**src/rtl/regbank_read_initiator_pkg.sv**
```systemverilog
// Shared types and constants for the register-bank operand-fetch initiator.
// Holds the FSM encoding, operand slot indices and the lowest-bit selector.
package regbank_read_initiator_pkg;

  typedef enum logic [2:0] {
    IDLE    = 3'd0,
    SETUP   = 3'd1,
    REQ     = 3'd2,
    WAIT    = 3'd3,
    CAPTURE = 3'd4,
    OUT     = 3'd5
  } state_t;

  localparam logic [1:0] OP_A = 2'd0;
  localparam logic [1:0] OP_B = 2'd1;
  localparam logic [1:0] OP_C = 2'd2;

  localparam logic [31:0] TIMEOUT_FILL = 32'h0;

  // Reads always go A, B, C, so the next slot is the lowest pending bit.
  function automatic logic [1:0] lowest_bit(input logic [2:0] m);
    if (m[0])      return OP_A;
    else if (m[1]) return OP_B;
    else           return OP_C;
  endfunction

endpackage

```
**src/rtl/sync2.sv**
```systemverilog
// Two-flop synchroniser for a single self-timed handshake line.
// Both flops reset to 0.
module sync2 (
  input  logic clk,
  input  logic rst_n,
  input  logic d,
  output logic q
);

  logic meta;

  always_ff @(posedge clk or negedge rst_n) begin
    if (!rst_n) begin
      meta <= 1'b0;
      q    <= 1'b0;
    end else begin
      meta <= d;
      q    <= meta;
    end
  end

endmodule

```
**src/rtl/regbank_read_initiator.sv**
```systemverilog
// Operand-fetch initiator: issues transition-signalled reads to the register
// bank for up to three operands and hands the bundle to issue over valid/ready.
module regbank_read_initiator
  import regbank_read_initiator_pkg::*;
#(
  parameter int ADDR_SETUP  = 1,
  parameter int SETTLE_CYC  = 4,
  parameter int TIMEOUT_CYC = 64
) (
  input  logic        clk,
  input  logic        rst_n,
  input  logic        req_valid,
  output logic        req_ready,
  input  logic [3:0]  req_addr_a,
  input  logic [3:0]  req_addr_b,
  input  logic [3:0]  req_addr_c,
  input  logic [2:0]  req_mask,
  output logic        rb_trigger,
  output logic [3:0]  rb_addr,
  input  logic        rb_ready,
  input  logic [31:0] rb_data,
  output logic        op_valid,
  input  logic        op_ready,
  output logic [31:0] op_a,
  output logic [31:0] op_b,
  output logic [31:0] op_c,
  output logic        op_err
);

  localparam int CNT_W = 8;
  localparam logic [CNT_W-1:0] SETUP_LAST = CNT_W'(ADDR_SETUP - 1);
  localparam logic [CNT_W-1:0] SETTLE_C   = CNT_W'(SETTLE_CYC);
  localparam logic [CNT_W-1:0] TIMEOUT_C  = CNT_W'(TIMEOUT_CYC);

  if (TIMEOUT_CYC > (2**CNT_W - 1) || TIMEOUT_CYC <= SETTLE_CYC || ADDR_SETUP < 1
      || ADDR_SETUP > 2**CNT_W) begin : g_param_check
    $error("regbank_read_initiator: ADDR_SETUP/SETTLE_CYC/TIMEOUT_CYC out of range");
  end

  state_t           state, state_nx;
  logic [2:0]       mask, mask_rem, sel_bit;
  logic [3:0]       addr_a, addr_b, addr_c;
  logic [1:0]       sel;
  logic [CNT_W-1:0] cnt, setup_cnt, elapsed;
  logic             low_seen, timed_out, sync_ready;
  logic             done_ok, timeout_hit;

  function automatic logic [3:0] pick_addr(input logic [1:0] s, input logic [3:0] a,
                                           input logic [3:0] b, input logic [3:0] c);
    case (s)
      OP_A:    return a;
      OP_B:    return b;
      default: return c;
    endcase
  endfunction

  sync2 u_sync_ready (
    .clk   (clk),
    .rst_n (rst_n),
    .d     (rb_ready),
    .q     (sync_ready)
  );

  assign req_ready = (state == IDLE);
  assign op_valid  = (state == OUT);

  // elapsed counts the current WAIT cycle, so a read lasts at most TIMEOUT_CYC cycles
  always_comb begin
    sel_bit     = 3'b001 << sel;
    mask_rem    = mask & ~sel_bit;
    elapsed     = (cnt == TIMEOUT_C) ? cnt : cnt + 1'b1;
    done_ok     = sync_ready && (low_seen || elapsed >= SETTLE_C);
    timeout_hit = (elapsed >= TIMEOUT_C);
  end

  always_comb begin
    state_nx = state;
    case (state)
      IDLE:    if (req_valid) state_nx = (req_mask == 3'b000) ? OUT : SETUP;
      SETUP:   if (setup_cnt == SETUP_LAST) state_nx = REQ;
      REQ:     state_nx = WAIT;
      WAIT:    if (done_ok || timeout_hit) state_nx = CAPTURE;
      CAPTURE: state_nx = (mask_rem != 3'b000) ? SETUP : OUT;
      OUT:     if (op_ready) state_nx = IDLE;
      default: state_nx = IDLE;
    endcase
  end

  always_ff @(posedge clk or negedge rst_n) begin
    if (!rst_n) state <= IDLE;
    else        state <= state_nx;
  end

  always_ff @(posedge clk or negedge rst_n) begin
    if (!rst_n) begin
      mask       <= 3'b000;
      addr_a     <= 4'd0;
      addr_b     <= 4'd0;
      addr_c     <= 4'd0;
      sel        <= OP_A;
      cnt        <= '0;
      setup_cnt  <= '0;
      low_seen   <= 1'b0;
      timed_out  <= 1'b0;
      rb_trigger <= 1'b0;
      rb_addr    <= 4'd0;
      op_a       <= 32'h0;
      op_b       <= 32'h0;
      op_c       <= 32'h0;
      op_err     <= 1'b0;
    end else begin
      case (state)
        IDLE: if (req_valid) begin
          mask      <= req_mask;
          addr_a    <= req_addr_a;
          addr_b    <= req_addr_b;
          addr_c    <= req_addr_c;
          op_a      <= 32'h0;
          op_b      <= 32'h0;
          op_c      <= 32'h0;
          op_err    <= 1'b0;
          sel       <= lowest_bit(req_mask);
          setup_cnt <= '0;
          if (req_mask != 3'b000)
            rb_addr <= pick_addr(lowest_bit(req_mask), req_addr_a, req_addr_b, req_addr_c);
        end
        SETUP: setup_cnt <= setup_cnt + 1'b1;
        REQ: begin
          rb_trigger <= ~rb_trigger;
          cnt        <= '0;
          low_seen   <= 1'b0;
          timed_out  <= 1'b0;
        end
        WAIT: begin
          cnt <= elapsed;
          if (!sync_ready) low_seen <= 1'b1;
          if (timeout_hit && !done_ok) begin
            timed_out <= 1'b1;
            op_err    <= 1'b1;
          end
        end
        // rb_data is stable here by bank contract, so it is sampled directly
        CAPTURE: begin
          case (sel)
            OP_A:    op_a <= timed_out ? TIMEOUT_FILL : rb_data;
            OP_B:    op_b <= timed_out ? TIMEOUT_FILL : rb_data;
            default: op_c <= timed_out ? TIMEOUT_FILL : rb_data;
          endcase
          mask <= mask_rem;
          if (mask_rem != 3'b000) begin
            sel       <= lowest_bit(mask_rem);
            rb_addr   <= pick_addr(lowest_bit(mask_rem), addr_a, addr_b, addr_c);
            setup_cnt <= '0;
          end
        end
        default: ;
      endcase
    end
  end

endmodule

```
**config.mk**
```make
export PLATFORM = asap7
export DESIGN_NAME = regbank_read_initiator
export DESIGN_NICKNAME = d
export VERILOG_FILES = /design/src/rtl/regbank_read_initiator_pkg.sv /design/src/rtl/sync2.sv /design/src/rtl/regbank_read_initiator.sv
export SDC_FILE = /design/constraint.sdc
export NUM_CORES = 1
export LEC_CHECK = 0
export BUFFER_PORTS_ARGS = -buffer_cell BUFx3_ASAP7_75t_R
export CORE_MARGIN = 1
export CORE_UTILIZATION = 47
export CORNER = BC
export CTS_CLUSTER_SIZE = 30
export DETAILED_ROUTE_END_ITERATION = 16
export PLACE_DENSITY = 0.81
export SLEW_MARGIN = 20
export SYNTH_ARGS = -nofsm -noshare
export SYNTH_HDL_FRONTEND = slang
export SYNTH_SLANG_ARGS = --single-unit
```
**constraint.sdc**
```tcl
# times in ps, capacitances in fF
create_clock -name clk -period 290 [get_ports clk]
set_clock_uncertainty 10 [all_clocks]
set_input_delay 0 -clock clk [delete_from_list [all_inputs] [get_ports clk]]
set_output_delay 0 -clock clk [all_outputs]
set_load 1 [all_outputs]
```
# --- Word level (Yosys, flattened, before mapping) ---
# Index checks and enable logic that the tools add are counted.
word_totals:
  register_bits: 142
  inputBits: 52
  output_inout_bits: 104
  elab_cells: 121
op_classes:
  addsub: 2
  magnitude_cmp: 2
  eq_ne: 20
  shifts: 1
  mux: 45
  bitwise_logic: 3
  reduce_logical: 30
op_table:
  columns: ["operator", "count"]
  rows:
  - ["32-bit one-hot mux with 2 select lines", 3]
  - ["32-bit two-way mux", 5]
  - ["8-bit two-way mux", 3]
  - ["4-bit one-hot mux with 2 select lines", 3]
  - ["8-bit one-hot mux with 3 select lines", 1]
  - ["3-bit two-way mux", 7]
  - ["2-bit two-way mux", 10]
  - ["3-bit one-hot mux with 6 select lines", 1]
  - ["3-bit AND reduction", 6]
  - ["8-bit by 1-bit adder with 8-bit output (second input constant)", 2]
  - ["8-bit one-hot mux with 2 select lines", 1]
  - ["2-bit != test (second input constant)", 7]
  - ["4-bit two-way mux", 3]
  - ["3-bit nonzero test", 3]
  - ["8-bit by 7-bit equality test with 1-bit output (second input constant)", 1]
  - ["8-bit by 3-bit >= comparator with 1-bit output (second input constant)", 1]
  - ["8-bit by 7-bit >= comparator with 1-bit output (second input constant)", 1]
  - ["8-bit logical NOT", 1]
  - ["2-bit by 1-bit != test with 1-bit output (second input constant)", 4]
  - ["2-bit AND reduction", 4]
  - ["4-bit AND reduction", 2]
  - ["2-bit by 1-bit equality test with 1-bit output (second input constant)", 3]
  - ["3-bit by 2-bit equality test with 1-bit output (second input constant)", 2]
  - ["3-bit equality test (second input constant)", 2]
  - ["16 further kinds", 27]

# --- Depth between registers and ports, before layout ---
# Gate-level depths: netlist of the first run.
depth:
  word_depth: 11
  mapped_depth: 9
  mapped_depth_nobuf: 6

# --- Cells and area by module ---
# Synthesis of the first run repeated with hierarchy kept, for this count alone.
unflattened:
  hier_cells: 707
  area_unflattened_um2: 102.016
modules_own_cells:
  columns: ["module", "instances", "cells_each", "area_each_um2", "seq_area_each_um2"]
  rows:
  - ["regbank_read_initiator", 1, 702, 101.069, 53.071]
  - ["sync2", 1, 5, 0.948, 0.758]

# --- Worst setup path after synthesis of the first run ---
# OpenSTA, ideal clock, no wires.
synth_path:
  kind: "register to register"
  from: "register cnt[1]"
  to: "register state[0]"
  setup_ps: 14.7
  t_arrival_ps: 189.9
  required_ps: 265.3
  setup_slack_ps: 75.4
  stages_incl_launch_ff: 7
  path_buffers: 0
  synth_period_minus_slack_ps: 214.6
  cell_sequence: "DFFASRHQNx1 -> OR4x2 -> OR3x1 -> OR3x1 -> AOI21x1 -> AO21x2 -> AO21x2"
synth_between:
  elab_chain_len: 8
  word_cells_on_any_way: 10
  classes_between: "add/sub: 1; order compare: 2; eq/ne: 2; mux: 1; reduce/logical: 4"
synth_lines:
  columns: ["item", "line", "source"]
  rows:
  - ["from (decl)", "regbank_read_initiator.sv:44", "logic [CNT_W-1:0] cnt, setup_cnt, elapsed;"]
  - ["from (signal assigned)", "regbank_read_initiator.sv:135", "cnt <= elapsed;"]
  - ["8-bit by 1-bit adder with 8-bit output or 8-bit by 7-bit equality test with 1-bit output (tied branches)", "regbank_read_initiator.sv:71", "elapsed = (cnt == TIMEOUT_C) ? cnt : cnt + 1'b1;"]
  - ["8-bit two-way mux (*)", "regbank_read_initiator.sv:71", null]
  - ["8-bit by 3-bit >= comparator with 1-bit output", "regbank_read_initiator.sv:72", "done_ok = sync_ready && (low_seen || elapsed >= SETTLE_C);"]
  - ["1-bit logical OR", "regbank_read_initiator.sv:72", null]
  - ["1-bit logical AND", "regbank_read_initiator.sv:72", null]
  - ["1-bit logical OR (*)", "regbank_read_initiator.sv:82", "WAIT: if (done_ok || timeout_hit) state_nx = CAPTURE;"]
  - ["2-bit != test (no line) (*)", null, null]
  - ["4-bit AND reduction (no line) (*)", null, null]
  - ["to (signal assigned)", "regbank_read_initiator.sv:91", "else state <= state_nx;"]
  - ["to (decl)", "regbank_read_initiator.sv:40", "state_t state, state_nx;"]
# Mark *: on every way between the ends. The rest lies on a longest branch, timed or not.
# A chain may end at the register's enable or synchronous reset.

# --- Worst setup path after layout of the first run ---
layout_path:
  from: "register state[0]"
  to: "register op_b[13]"
layout_between:
  elab_chain_len: 3
  word_cells_on_any_way: 7
  classes_between: "eq/ne: 3; mux: 1; reduce/logical: 3"
layout_lines:
  columns: ["item", "line", "source"]
  rows:
  - ["3-bit equality test or 3-bit logical NOT (tied branches)", "regbank_read_initiator.sv:112", "case (state)"]
  - ["2-bit by 1-bit != test with 1-bit output (no line) (tied with other cells)", null, null]
  - ["3-bit AND reduction (no line)", null, null]
  - ["to (signal assigned)", "regbank_read_initiator.sv:146", "OP_B: op_b <= timed_out ? TIMEOUT_FILL : rb_data;"]
  - ["to (decl)", "regbank_read_initiator.sv:25", "output logic [31:0] op_b,"]
# Several ways; a longest one is shown, not always the timed one.

==> impl_metrics.sql, run 1 <==
INSERT INTO impl_metrics (metric_group, metric, value, unit) VALUES
('placement', 'buffer_ports.inserted', '155', ''),
('yosys', 'synth_most_common_cell', 'DFFASRHQNx1_ASAP7_75t_R', ''),
('placement', 'hpwlAfterDp', '1.56', 'mm'),
('floorplanning', 'std_cell_rows', '54', ''),
('critical_path', 'ff2ff_path_depth', '7', ''),
('hold_path', 'hold_path_class', 'primary input to flip-flop', ''),
('placement', 'place.detailed.instances', '1088', ''),
('grt', 'first_global_vias', '8087', ''),
('grt', 'track_usage', '10.7', '%'),
('routing', 'drt_wl_total', '2.53', 'mm'),
('timing', 'timing_max_transition_violations_final', '0', ''),
('timing', 'timing.final.hold_violations', '0', ''),
('floorplanning', 'pin_count', '156', ''),
('routing', 'wl_per_cell', '1.81', 'um'),
('layout', 'fin_cells', '1399', ''),
('pwr', 'power.density', '25900', 'nW/um2'),
('outcome', 'outcome', 'finished clean', ''),
('timing', 'max_slew_margin', '42.8', '%'),
('floorplanning', 'fp.dieArea', '280', 'um2'),
('yosys', 'yosys.area.top_type_share', '52.8', '%'),
('layout', 'layout.nets', '1330', ''),
('clocking', 'tritoncts', 'built', ''),
('pwr', 'p_leak', '76.4', 'nW'),
('clocking', 'cts_max_path_buffers', '2', ''),
('critical_path', 'cp_cell_sequence', 'NAND2x1 > NOR2x2 > AO32x2 > BUFx6f > NOR2x1 > AO21x1 > BUFx2', ''),
('critical_path', 'setup.worst_path.start_class', 'flip-flop', ''),
('floorplanning', 'fp.coreArea', '214', 'um2'),
('floorplanning', 'die-height', '16.7', 'um'),
('routing', 'drt_pass1_iterations', '4', ''),
('critical_path', 'kind_of_end_point_of_the_critical_path', 'flip-flop', ''),
('clocking', 'cts.reportedPaths.clkPinSlew', '14', 'ps'),
('critical_path', 'crit_path_top_delay_cell', 'DFFASRHQNx1_ASAP7_75t_R', ''),
('timing', 'worst-slew-pin-transition', '183', 'ps'),
('routing', 'ant_nets', '0', ''),
('routing', 'route.vias.total', '8694', ''),
('layout', 'diodes', '0', ''),
('hold_path', 'timing.hold.worst_path_depth', '7', ''),
('layout', 'layout-drive-gt1-share', '45.2', '%'),
('timing', 'setup-tns-final', '0', 'ps'),
('yosys', 'synth-async-reset-ratio', '100', '%'),
('grt', 'grt_first_pass_wirelength', '3.97', 'mm'),
('yosys', 'avgSynthCellArea', '0.145', 'um2'),
('yosys', 'netlist_instances', '703', ''),
('critical_path', 'timing_worst_setup_path_type', 'flip-flop to flip-flop', ''),
('critical_path', 'worstPathBufferInverterCount', '2', ''),
('pwr', 'peakVddDrop', '8.44', 'mV'),
('clocking', 'clock-root-buffer', 'BUFx4_ASAP7_75t_R', ''),
('layout', 'layout_overhead_on_the_synthesized_area', '45.2', '%'),
('clocking', 'htree_num_levels', '4', ''),
('timing', 'max_clk_rate', '3.84', 'GHz'),
('floorplanning', 'die-width', '16.7', 'um'),
('flow_run', 'timing.max_cap.violations', '0', ''),
('yosys', 'yosysUniqueCellTypes', '36', ''),
('critical_path', 'timing.critical_path.fanout_max', '27', ''),
('yosys', 'yosysSeqAreaShare', '52.8', '%'),
('clocking', 'worst_skew_pair.late_latency', '63', 'ps'),
('grt', 'grt_start_max_net_pins', '51', ''),
('yosys', 'yosysTopAreaCell', 'DFFASRHQNx1_ASAP7_75t_R', ''),
('grt', 'grt_overflow', '0', ''),
('critical_path', 'timing.critical_path.required', '327', 'ps'),
('yosys', 'netlist_area', '102', 'um2'),
('routing', 'number_of_remaining_drc_errors', '0', ''),
('yosys', 'synth_seq_cells', '142', ''),
('clocking', 'setup_buffers_after_cts', '0', ''),
('yosys', 'synth_warnings', '1', ''),
('routing', 'route.detailed.vias_per_inst', '6.21', ''),
('floorplanning', 'initial_core_util', '47.6', '%'),
('critical_path', 'cp.arrival', '297', 'ps'),
('yosys', 'synth_commonest_cells', 'DFFASRHQNx1_ASAP7_75t_R (142), INVx1_ASAP7_75t_R (120), NOR2x1_ASAP7_75t_R (113), AO21x1_ASAP7_75t_R (89), AO21x2_ASAP7_75t_R (52)', ''),
('critical_path', 'worst-path-stages', '7', ''),
('timing', 'final_min_period_over_clock_period', '89.7', '%'),
('timing', 'finalCriticalPeriod', '260', 'ps'),
('timing', 'setup_viol', '0', ''),
('clocking', 'cts_made_buffers', '17', ''),
('yosys', 'post_synth_main_area_contributors', 'DFFASRHQNx1_ASAP7_75t_R (53%), NOR2x1_ASAP7_75t_R (9.7%), AO21x1_ASAP7_75t_R (7.6%)', ''),
('clocking', 'cts_sinks', '142', ''),
('critical_path', 'timing.critical_path.max_delay_family', 'flip-flops', ''),
('timing', 'unrepaired_setup_endpoints_after_global_routing', 'no', ''),
('yosys', 'synth-main-ff-cell', 'DFFASRHQNx1_ASAP7_75t_R', ''),
('critical_path', 'critical-path-max-stage-delay', '62', 'ps'),
('placement', 'gp_congestion', '0.555', ''),
('routing', 'drt-initial-drc-count', '200', '');
-- placed cells by master, fill, tap and decap left out, types with 2 or more instances in the layout --
cell	count
BUFx10_ASAP7_75t_R	16
OA222x2_ASAP7_75t_R	3
OR3x1_ASAP7_75t_R	12
DFFASRHQNx1_ASAP7_75t_R	142
AND2x2_ASAP7_75t_R	9
AND3x1_ASAP7_75t_R	41
OR2x2_ASAP7_75t_R	6
OAI21x1_ASAP7_75t_R	9
TIEHIx1_ASAP7_75t_R	142
AND4x1_ASAP7_75t_R	3
BUFx6f_ASAP7_75t_R	7
BUFx2_ASAP7_75t_R	279
AO32x1_ASAP7_75t_R	4
NOR2x1_ASAP7_75t_R	113
AOI211x1_ASAP7_75t_R	6
INVx3_ASAP7_75t_R	4
BUFx3_ASAP7_75t_R	166
AOI21x1_ASAP7_75t_R	6
INVx5_ASAP7_75t_R	7
NAND2x1_ASAP7_75t_R	12
INVx4_ASAP7_75t_R	2
AO22x1_ASAP7_75t_R	4
AO21x1_ASAP7_75t_R	88
NOR3x1_ASAP7_75t_R	2
INVx1_ASAP7_75t_R	120
AO21x2_ASAP7_75t_R	53
OA21x2_ASAP7_75t_R	20
-- flip-flops by register name (all words and copies together) (netlist names) --
name	flops
timed_out	1
op_a	32
sel	2
setup_cnt	8
addr_b	4
op_err	1
u_sync_ready.q	1
rb_trigger	1
low_seen	1
addr_a	4
u_sync_ready.meta	1
rb_addr	4
addr_c	4
op_b	32
mask	3
state	3
op_c	32
cnt	8
-- worst min-delay path: stages --
cell and delay [ps]:
BUFx2_ASAP7_75t_R 11, BUFx2_ASAP7_75t_R 12, BUFx2_ASAP7_75t_R 13, BUFx3_ASAP7_75t_R 11, BUFx2_ASAP7_75t_R 13, AO21x1_ASAP7_75t_R 14, BUFx2_ASAP7_75t_R 12
-- repair_timing --
action | 4_1_cts | 5_1_grt
hold buffers | 225 | 54
setup endpoints to repair | 0 | 0
hold endpoints to repair | 231 | 39
gates resized for setup | 0 | 0
-- worst paths after layout --
kind,end,slack [ps],startpoint
setup / recovery,op_b[13],30,state[0]
hold / removal,addr_c[3],0.8,req_addr_c[3]
setup reg to reg,op_b[13],30,state[0]
hold reg to reg,u_sync_ready.q,22,u_sync_ready.meta
max in group asynchronous,op_a[13],209,rst_n
min in group asynchronous,addr_c[2],4,rst_n
-- cell families (layout without fill, tap and decap cells) --
logic type / after synthesis / after routing / share of synthesized area [%]
XOR/XNOR: 1 / 1 / 0.157
other: 1 / 142 / 0.0429
flip-flops: 142 / 142 / 52.8
AND/OR/NAND/NOR: 202 / 202 / 17.7
buffers and inverters: 157 / 604 / 9.25
AO/OA/AOI/OAI: 200 / 200 / 20.1
-- layout make-up --
cell class              count  area [um2]
flip-flops and latches    142        53.8
multi-input cells         403        38.7
well taps                 108        3.15
tie cells                 142        6.21
inverters                 120        5.25
repair buffers            452        35.9
clock buffers              18        3.54
fillers                   936        66.0
clock inverters            14        1.53
-- metal layers --
layer / vias up / wire [um] / track usage (%)
M7: - / 0 / 0
M6: 0 / 0 / 0
M1: 3272 / - / -
M2: 4629 / 848 / 24.6
M3: 697 / 1310 / 22.2
M5: 0 / 78 / 2.81
M4: 96 / 300 / 3.09
-- metrics by stage --
step | utilization (%) | power, W | cell area (um2) | setup slack, ps | hold WS, ps
5_1_grt | 69.2 | 0.00396 | 148 | 23.0 | 0.0452
3_3_place_gp | 57.3 | 0.00288 | 123 | 55.5 | -9.79
4_1_cts | 67.3 | 0.00380 | 144 | 36.4 | -51.8
6_report | 69.2 | 0.00384 | 148 | 29.8 | 0.841
3_5_place_dp | 57.3 | 0.00290 | 123 | 51.6 | -9.78
2_1_floorplan | - | 0.00250 | 108 | 75.4 | -26.9
-- power by group --
part / leakage [nW] / switching, W / internal [W] / total [W]
clock: 4.37 / 0.000333 / 0.000374 / 0.000706
sequential: 14.9 / 0.000259 / 0.000988 / 0.00125
combinational: 57.1 / 0.000883 / 0.00100 / 0.00188
total: 76.4 / 0.00147 / 0.00236 / 0.00384
Power figures use the tool's default switching activity.
==> run 2: changes to the inputs <==
--- a/config.mk
+++ b/config.mk
@@ -5,14 +5,17 @@
 export SDC_FILE = /design/constraint.sdc
 export NUM_CORES = 1
 export LEC_CHECK = 0
-export BUFFER_PORTS_ARGS = -buffer_cell BUFx3_ASAP7_75t_R
+export BUFFER_PORTS_ARGS = -buffer_cell BUFx2_ASAP7_75t_R
 export CORE_MARGIN = 1
 export CORE_UTILIZATION = 47
 export CORNER = BC
 export CTS_CLUSTER_SIZE = 30
 export DETAILED_ROUTE_END_ITERATION = 16
 export PLACE_DENSITY = 0.81
+export REMOVE_ABC_BUFFERS = 1
 export SLEW_MARGIN = 20
 export SYNTH_ARGS = -nofsm -noshare
 export SYNTH_HDL_FRONTEND = slang
+export SYNTH_HIERARCHICAL = 1
+export SYNTH_MINIMUM_KEEP_SIZE = 0
 export SYNTH_SLANG_ARGS = --single-unit
==> run 2 against run 1 <==
Against the previous run: register-to-register slack got worse by 13 ps; sequential power increased by 9.6%; clock power increased by 5.1%; sequential share of layout area about the same; power increased by 6.5%; die area about the same; setup slack got worse by 13 ps; final area about the same; largest cell class unchanged; wire length increased by 4.4%; critical path depth unchanged; clock-buffer cell count decreased by 1.
==> impl_metrics.sql, run 2 <==
INSERT INTO impl_metrics (metric_group, metric, value, unit) VALUES
('routing', 'number_of_remaining_drc_errors', '0', ''),
('routing', 'ant_nets', '0', ''),
('layout', 'layout_overhead_on_the_synthesized_area', '45.3', '%'),
('placement', 'place.detailed.instances', '1086', ''),
('floorplanning', 'die-height', '16.7', 'um'),
('yosys', 'yosysTopAreaCell', 'DFFASRHQNx1_ASAP7_75t_R', ''),
('timing', 'finalCriticalPeriod', '273', 'ps'),
('clocking', 'tritoncts', 'built', ''),
('critical_path', 'crit_path_top_delay_cell', 'DFFASRHQNx1_ASAP7_75t_R', ''),
('critical_path', 'cp_cell_sequence', 'NAND2x1 > NOR2x2 > AO32x2 > BUFx6f > NOR2x1 > AO21x1 > BUFx2', ''),
('critical_path', 'timing.critical_path.required', '328', 'ps'),
('critical_path', 'timing.critical_path.max_delay_family', 'simple AND/OR/NAND/NOR gates', ''),
('critical_path', 'worstPathBufferInverterCount', '2', ''),
('timing', 'timing_max_transition_violations_final', '0', ''),
('layout', 'fin_cells', '1407', ''),
('layout', 'layout.nets', '1338', ''),
('clocking', 'cts_sinks', '142', ''),
('layout', 'most_frequent_standard_cell_in_the_layout_excluding_fill_and_tap_cells', 'BUFx2_ASAP7_75t_R', ''),
('layout', 'largest_registers', 'op_a: 32 flops, op_b: 32 flops, op_c: 32 flops', ''),
('flow_run', 'timing.max_cap.violations', '0', ''),
('yosys', 'avgSynthCellArea', '0.144', 'um2'),
('floorplanning', 'pin_count', '156', ''),
('placement', 'hpwlAfterDp', '1.53', 'mm'),
('timing', 'setup-tns-final', '0', 'ps'),
('routing', 'drt_wl_total', '2.65', 'mm'),
('yosys', 'synth_commonest_cells', 'DFFASRHQNx1_ASAP7_75t_R (142), INVx1_ASAP7_75t_R (120), NOR2x1_ASAP7_75t_R (115), AO21x1_ASAP7_75t_R (102), AND3x1_ASAP7_75t_R (38)', ''),
('yosys', 'yosys.area.top_type_share', '52.8', '%'),
('clocking', 'cts.reportedPaths.clkPinSlew', '14', 'ps'),
('yosys', 'yosysUniqueCellTypes', '41', ''),
('clocking', 'cts_max_path_buffers', '2', ''),
('critical_path', 'timing.critical_path.fanout_max', '29', ''),
('floorplanning', 'fp.coreArea', '214', 'um2'),
('yosys', 'netlist_area', '102', 'um2'),
('routing', 'route.detailed.vias_per_inst', '6.32', ''),
('clocking', 'cts_made_buffers', '17', ''),
('yosys', 'netlist_instances', '707', ''),
('hold_path', 'hold_path_class', 'primary input to async pin', ''),
('clocking', 'clock-root-buffer', 'BUFx4_ASAP7_75t_R', ''),
('critical_path', 'critical-path-max-stage-delay', '59', 'ps'),
('pwr', 'peakVddDrop', '8.55', 'mV'),
('grt', 'track_usage', '10.7', '%'),
('layout', 'final_cell_mix', 'BUFx2_ASAP7_75t_R (443), DFFASRHQNx1_ASAP7_75t_R (142), TIEHIx1_ASAP7_75t_R (142), INVx1_ASAP7_75t_R (120), NOR2x1_ASAP7_75t_R (115)', ''),
('yosys', 'synth_seq_cells', '142', ''),
('clocking', 'post_cts_resize_count', '0', ''),
('grt', 'first_global_vias', '7997', ''),
('clocking', 'htree_num_levels', '4', ''),
('yosys', 'synth_most_common_cell', 'DFFASRHQNx1_ASAP7_75t_R', ''),
('routing', 'drt_pass1_iterations', '6', ''),
('clocking', 'worst_skew_pair.late_latency', '62', 'ps'),
('timing', 'max_slew_margin', '23.3', '%'),
('placement', 'buffer_ports.inserted', '155', ''),
('pwr', 'power.density', '27600', 'nW/um2'),
('layout', 'final.fill_count', '911', ''),
('critical_path', 'setup.worst_path.start_class', 'flip-flop', ''),
('timing', 'worst-slew-pin-transition', '245', 'ps'),
('timing', 'final_min_period_over_clock_period', '94.1', '%'),
('floorplanning', 'std_cell_rows', '54', ''),
('timing', 'timing.final.hold_violations', '0', ''),
('pwr', 'total_power', '0.00409', 'W'),
('routing', 'wl_per_cell', '1.88', 'um'),
('yosys', 'synth-main-ff-cell', 'DFFASRHQNx1_ASAP7_75t_R', ''),
('yosys', 'post_synth_main_area_contributors', 'DFFASRHQNx1_ASAP7_75t_R (53%), NOR2x1_ASAP7_75t_R (9.9%), AO21x1_ASAP7_75t_R (8.7%)', ''),
('yosys', 'synth-async-reset-ratio', '100', '%'),
('layout', 'final_core_util', '69.2', '%'),
('placement', 'placedInstanceArea', '120', 'um2'),
('critical_path', 'cp.arrival', '311', 'ps'),
('floorplanning', 'die-width', '16.7', 'um'),
('yosys', 'yosysSeqAreaShare', '52.8', '%'),
('routing', 'drt-initial-drc-count', '273', ''),
('floorplanning', 'initial_core_util', '47.6', '%'),
('timing', 'unrepaired_setup_endpoints_after_global_routing', 'no', ''),
('critical_path', 'timing_worst_setup_path_type', 'flip-flop to flip-flop', ''),
('layout', 'postLayoutCellArea', '148', 'um2'),
('yosys', 'synth_warnings', '33', ''),
('timing', 'setup_viol', '0', ''),
('layout', 'layout-drive-gt1-share', '44.2', '%'),
('grt', 'grt_start_max_net_pins', '65', ''),
('grt', 'grt_overflow', '0', ''),
('placement', 'gp_congestion', '0.567', ''),
('critical_path', 'kind_of_end_point_of_the_critical_path', 'flip-flop', ''),
('timing', 'max_clk_rate', '3.67', 'GHz'),
('floorplanning', 'fp.dieArea', '280', 'um2'),
('outcome', 'outcome', 'finished clean', ''),
('pwr', 'p_leak', '72.7', 'nW'),
('layout', 'diodes', '0', ''),
('grt', 'grt_first_pass_wirelength', '3.96', 'mm'),
('routing', 'route.vias.total', '8897', '');
==> run 2: cells by family (layout without fill, tap and decap cells) <==
family	after synthesis	after routing	synth area share [%]
compound gates	197	197	19.5
xor+xnor	1	1	0.157
buf+inv	161	613	9.43
flops	142	142	52.8
other cells	2	142	0.0858
simple gates	204	204	18.1
==> run 2: worst paths after layout <==
| path | start | to | slack (ps) | cells past startpoint |
|---|---|---|---|---|
| setup / recovery | state[1] | op_b[11] | 17 | 7 |
| hold / removal | rst_n | op_a[1] | 0.3 | 6 |
| setup reg to reg | state[1] | op_b[11] | 17 | 7 |
| hold reg to reg | u_sync_ready/meta | u_sync_ready/q | 23 | 1 |
| max in group asynchronous | rst_n | addr_a[1] | 197 | 5 |
| min in group clk | req_addr_b[0] | addr_b[0] | 0.9 | 7 |
==> run 2: per-layer routing <==
layer	global-route usage [%]	routed length, um
M4	3.13	328
M3	21.5	1370
M7	0	0
M2	25.2	860
M5	2.54	88
M6	0	0
==> run 2: worst register-to-register path, delay by kind of cell, from the launching register on <==
| kind | cells | stage delay [ps] |
|---|---|---|
| buffers and inverters | 2 | 42 |
| flip-flops | 1 | 59 |
| AO/OA/AOI/OAI | 2 | 63 |
| AND/OR/NAND/NOR | 3 | 85 |
==> run 2: final cells by class <==
type	instances	area [um2]	share of cell area [%]
Clock buffer	17	3.37	2.27
Timing Repair Buffer	459	34.2	23.0
Sequential cell	142	53.8	36.3
Tie cell	142	6.21	4.19
Multi-Input combinational cell	402	38.5	26.0
Clock inverter	15	3.62	2.44
Tap cell	108	3.15	2.12
Inverter	122	5.39	3.64
==> run 2: power breakdown <==
part	switching, W	internal, W
Sequential	0.000291	0.00108
Combinational	0.000941	0.00103
Clock	0.000370	0.000373
==> run 2: through the flow <==
step,hold slack [ps],setup WS [ps]
after floorplan,-26.9,-73.2
after global placement,-8.86,47.6
after detailed placement,-8.80,43.7
after CTS,-51.6,30.3
after global routing,-0.212,12.7
final,0.330,17.2
==> run 2: timing repair <==
| action | CTS | global route |
|---|---|---|
| setup buffers | 0 | 0 |
| endpoints found under the hold margin | 183 | 128 |
| hold buffers | 225 | 64 |
==> run 3: changes to the inputs <==
--- a/config.mk
+++ b/config.mk
@@ -9,11 +9,11 @@
 export CORE_MARGIN = 1
 export CORE_UTILIZATION = 47
 export CORNER = BC
+export CTS_BUF_LIST = BUFx8_ASAP7_75t_R
 export CTS_CLUSTER_SIZE = 30
 export DETAILED_ROUTE_END_ITERATION = 16
 export PLACE_DENSITY = 0.81
 export REMOVE_ABC_BUFFERS = 1
-export SLEW_MARGIN = 20
 export SYNTH_ARGS = -nofsm -noshare
 export SYNTH_HDL_FRONTEND = slang
 export SYNTH_HIERARCHICAL = 1
==> run 3 against run 2 <==
Against the previous run: clock-buffer cell count did not move; wire length fell by 12%; first-iteration DRC count fell by 15%; critical path type unchanged.
==> impl_metrics.sql, run 3 (synthesized netlist as in run 2, its figures left out) <==
INSERT INTO impl_metrics (metric_group, metric, value, unit) VALUES
('clocking', 'cts_max_path_buffers', '2', ''),
('timing', 'unrepaired_setup_endpoints_after_global_routing', 'no', ''),
('routing', 'ant_nets', '0', ''),
('clocking', 'cts.reportedPaths.clkPinSlew', '14', 'ps'),
('routing', 'drt-initial-drc-count', '233', ''),
('layout', 'diodes', '0', ''),
('clocking', 'post_cts_resize_count', '0', ''),
('layout', 'final_core_util', '65.2', '%'),
('timing', 'final_min_period_over_clock_period', '90.1', '%'),
('grt', 'track_usage', '10.2', '%'),
('clocking', 'holdBufCountCts', '174', ''),
('flow_run', 'timing.max_cap.violations', '0', ''),
('timing', 'timing.final.hold_violations', '0', ''),
('routing', 'drt_wl_total', '2.34', 'mm'),
('hold_path', 'hold_path_class', 'primary input to flip-flop', ''),
('floorplanning', 'die-height', '16.7', 'um'),
('critical_path', 'timing.critical_path.mode_cell', 'AO21x1_ASAP7_75t_R', ''),
('floorplanning', 'fp.coreArea', '214', 'um2'),
('floorplanning', 'fp.dieArea', '280', 'um2'),
('grt', 'grt_overflow', '0', ''),
('timing', 'setup_viol', '0', ''),
('clocking', 'cts_made_buffers', '17', ''),
('pwr', 'p_leak', '66.6', 'nW'),
('placement', 'preCtsSetupSlack', '43.7', 'ps'),
('grt', 'grt_start_max_net_pins', '65', ''),
('routing', 'number_of_remaining_drc_errors', '0', ''),
('floorplanning', 'die-width', '16.7', 'um'),
('pwr', 'peakVddDrop', '8.39', 'mV'),
('timing', 'finalCriticalPeriod', '261', 'ps'),
('critical_path', 'critical-path-max-stage-delay', '59', 'ps'),
('critical_path', 'kind_of_end_point_of_the_critical_path', 'flip-flop', ''),
('timing', 'max_clk_rate', '3.83', 'GHz'),
('placement', 'gp_congestion', '0.567', ''),
('outcome', 'outcome', 'finished clean', ''),
('clocking', 'tritoncts', 'built', ''),
('clocking', 'setup_buffers_after_cts', '0', ''),
('routing', 'route.vias.total', '8181', ''),
('pwr', 'power.density', '27600', 'nW/um2'),
('timing', 'timing_max_transition_violations_final', '0', ''),
('floorplanning', 'pin_count', '156', ''),
('placement', 'buffer_ports.inserted', '155', ''),
('routing', 'wl_per_cell', '1.81', 'um'),
('layout', 'largest_registers', 'op_a: 32 flops, op_b: 32 flops, op_c: 32 flops', ''),
('floorplanning', 'initial_core_util', '47.6', '%'),
('floorplanning', 'std_cell_rows', '54', ''),
('grt', 'grt_first_pass_wirelength', '3.79', 'mm'),
('layout', 'final_cell_mix', 'BUFx2_ASAP7_75t_R (330), DFFASRHQNx1_ASAP7_75t_R (142), TIEHIx1_ASAP7_75t_R (142), INVx1_ASAP7_75t_R (120), NOR2x1_ASAP7_75t_R (115)', ''),
('grt', 'first_global_vias', '7628', ''),
('critical_path', 'timing_worst_setup_path_type', 'flip-flop to flip-flop', ''),
('layout', 'postLayoutCellArea', '140', 'um2'),
('placement', 'hpwlAfterDp', '1.53', 'mm'),
('layout', 'layout_overhead_on_the_synthesized_area', '36.9', '%'),
('clocking', 'clock-root-buffer', 'BUFx8_ASAP7_75t_R', ''),
('critical_path', 'cp_cell_sequence', 'NAND2x1 > NOR2x2 > BUFx3 > AO21x1 > AO221x1 > OA21x2 > AO21x1', ''),
('critical_path', 'cp.arrival', '294', 'ps'),
('routing', 'route.detailed.vias_per_inst', '6.32', ''),
('clocking', 'cts_sinks', '142', ''),
('clocking', 'htree_num_levels', '4', ''),
('timing', 'worst-slew-pin-transition', '222', 'ps'),
('critical_path', 'crit_path_top_delay_cell', 'DFFASRHQNx1_ASAP7_75t_R', ''),
('clocking', 'worst_skew_pair.late_latency', '48', 'ps'),
('routing', 'drt_pass1_iterations', '4', ''),
('layout', 'most_frequent_standard_cell_in_the_layout_excluding_fill_and_tap_cells', 'BUFx2_ASAP7_75t_R', ''),
('critical_path', 'timing.critical_path.fanout_max', '30', ''),
('critical_path', 'timing.critical_path.required', '323', 'ps'),
('timing', 'max_slew_margin', '30.6', '%'),
('critical_path', 'setup.worst_path.start_class', 'flip-flop', ''),
('layout', 'layout.nets', '1225', ''),
('layout', 'layout-drive-gt1-share', '38.9', '%'),
('timing', 'final.setup.worst_slack', '28.7', 'ps'),
('placement', 'placedInstanceArea', '120', 'um2');
==> run 3: final timing paths <==
path / from / end / slack, ps / cells after the start
setup / recovery: state[1] / rb_addr[3] / 29 / 7
hold / removal: rb_data[6] / op_a[6] / 2 / 6
setup reg to reg: state[1] / rb_addr[3] / 29 / 7
hold reg to reg: u_sync_ready/meta / u_sync_ready/q / 23 / 1
max in group asynchronous: rst_n / mask[2] / 195 / 5
min in group asynchronous: rst_n / op_a[7] / 10 / 6
==> run 3: layout make-up <==
cell class | instances | area, um2
clock buffer | 17 | 2.97
clock inverter | 15 | 3.62
fill | 985 | 74.5
inverter | 122 | 5.39
multi-input combinational | 402 | 38.5
sequential | 142 | 53.8
tap | 108 | 3.15
tie | 142 | 6.21
timing repair buffer | 346 | 25.9
==> run 3: routing by layer <==
| metal | vias to the layer above | wire [um] | GRT usage (%) |
|---|---|---|---|
| M7 | - | 0 | 0 |
| M6 | 0 | 0 | 0 |
| M5 | 0 | 66 | 2.52 |
| M4 | 88 | 292 | 2.54 |
| M3 | 653 | 1140 | 20.3 |
| M2 | 4374 | 838 | 24.9 |
| M1 | 3066 | - | - |
==> run 3: power by group <==
| group | switching [W] | leakage [nW] | internal (W) |
|---|---|---|---|
| sequential | 0.000282 | 14.9 | 0.00108 |
| combinational | 0.000886 | 47.7 | 0.000933 |
| clock | 0.000351 | 4.00 | 0.000312 |
==> run 3: worst max-delay path: cells and delay by family, from the launching register on <==
family / cells / cell delay (ps)
AND/OR/NAND/NOR: 2 / 56
buffers and inverters: 1 / 35
AO/OA/AOI/OAI: 4 / 73
flip-flops: 1 / 59
==> run 3: per-stage QoR <==
step	hold slack (ps)	setup TNS (ps)	power (W)	std cells
final	1.70	0	0.00385	1294
after floorplan	-26.9	-6692	0.00254	808
after global routing	0.0507	0	0.00398	1294
after global placement	-8.86	0	0.00303	1086
after CTS	0.0324	0	0.00384	1292
after detailed placement	-8.80	0	0.00306	1086
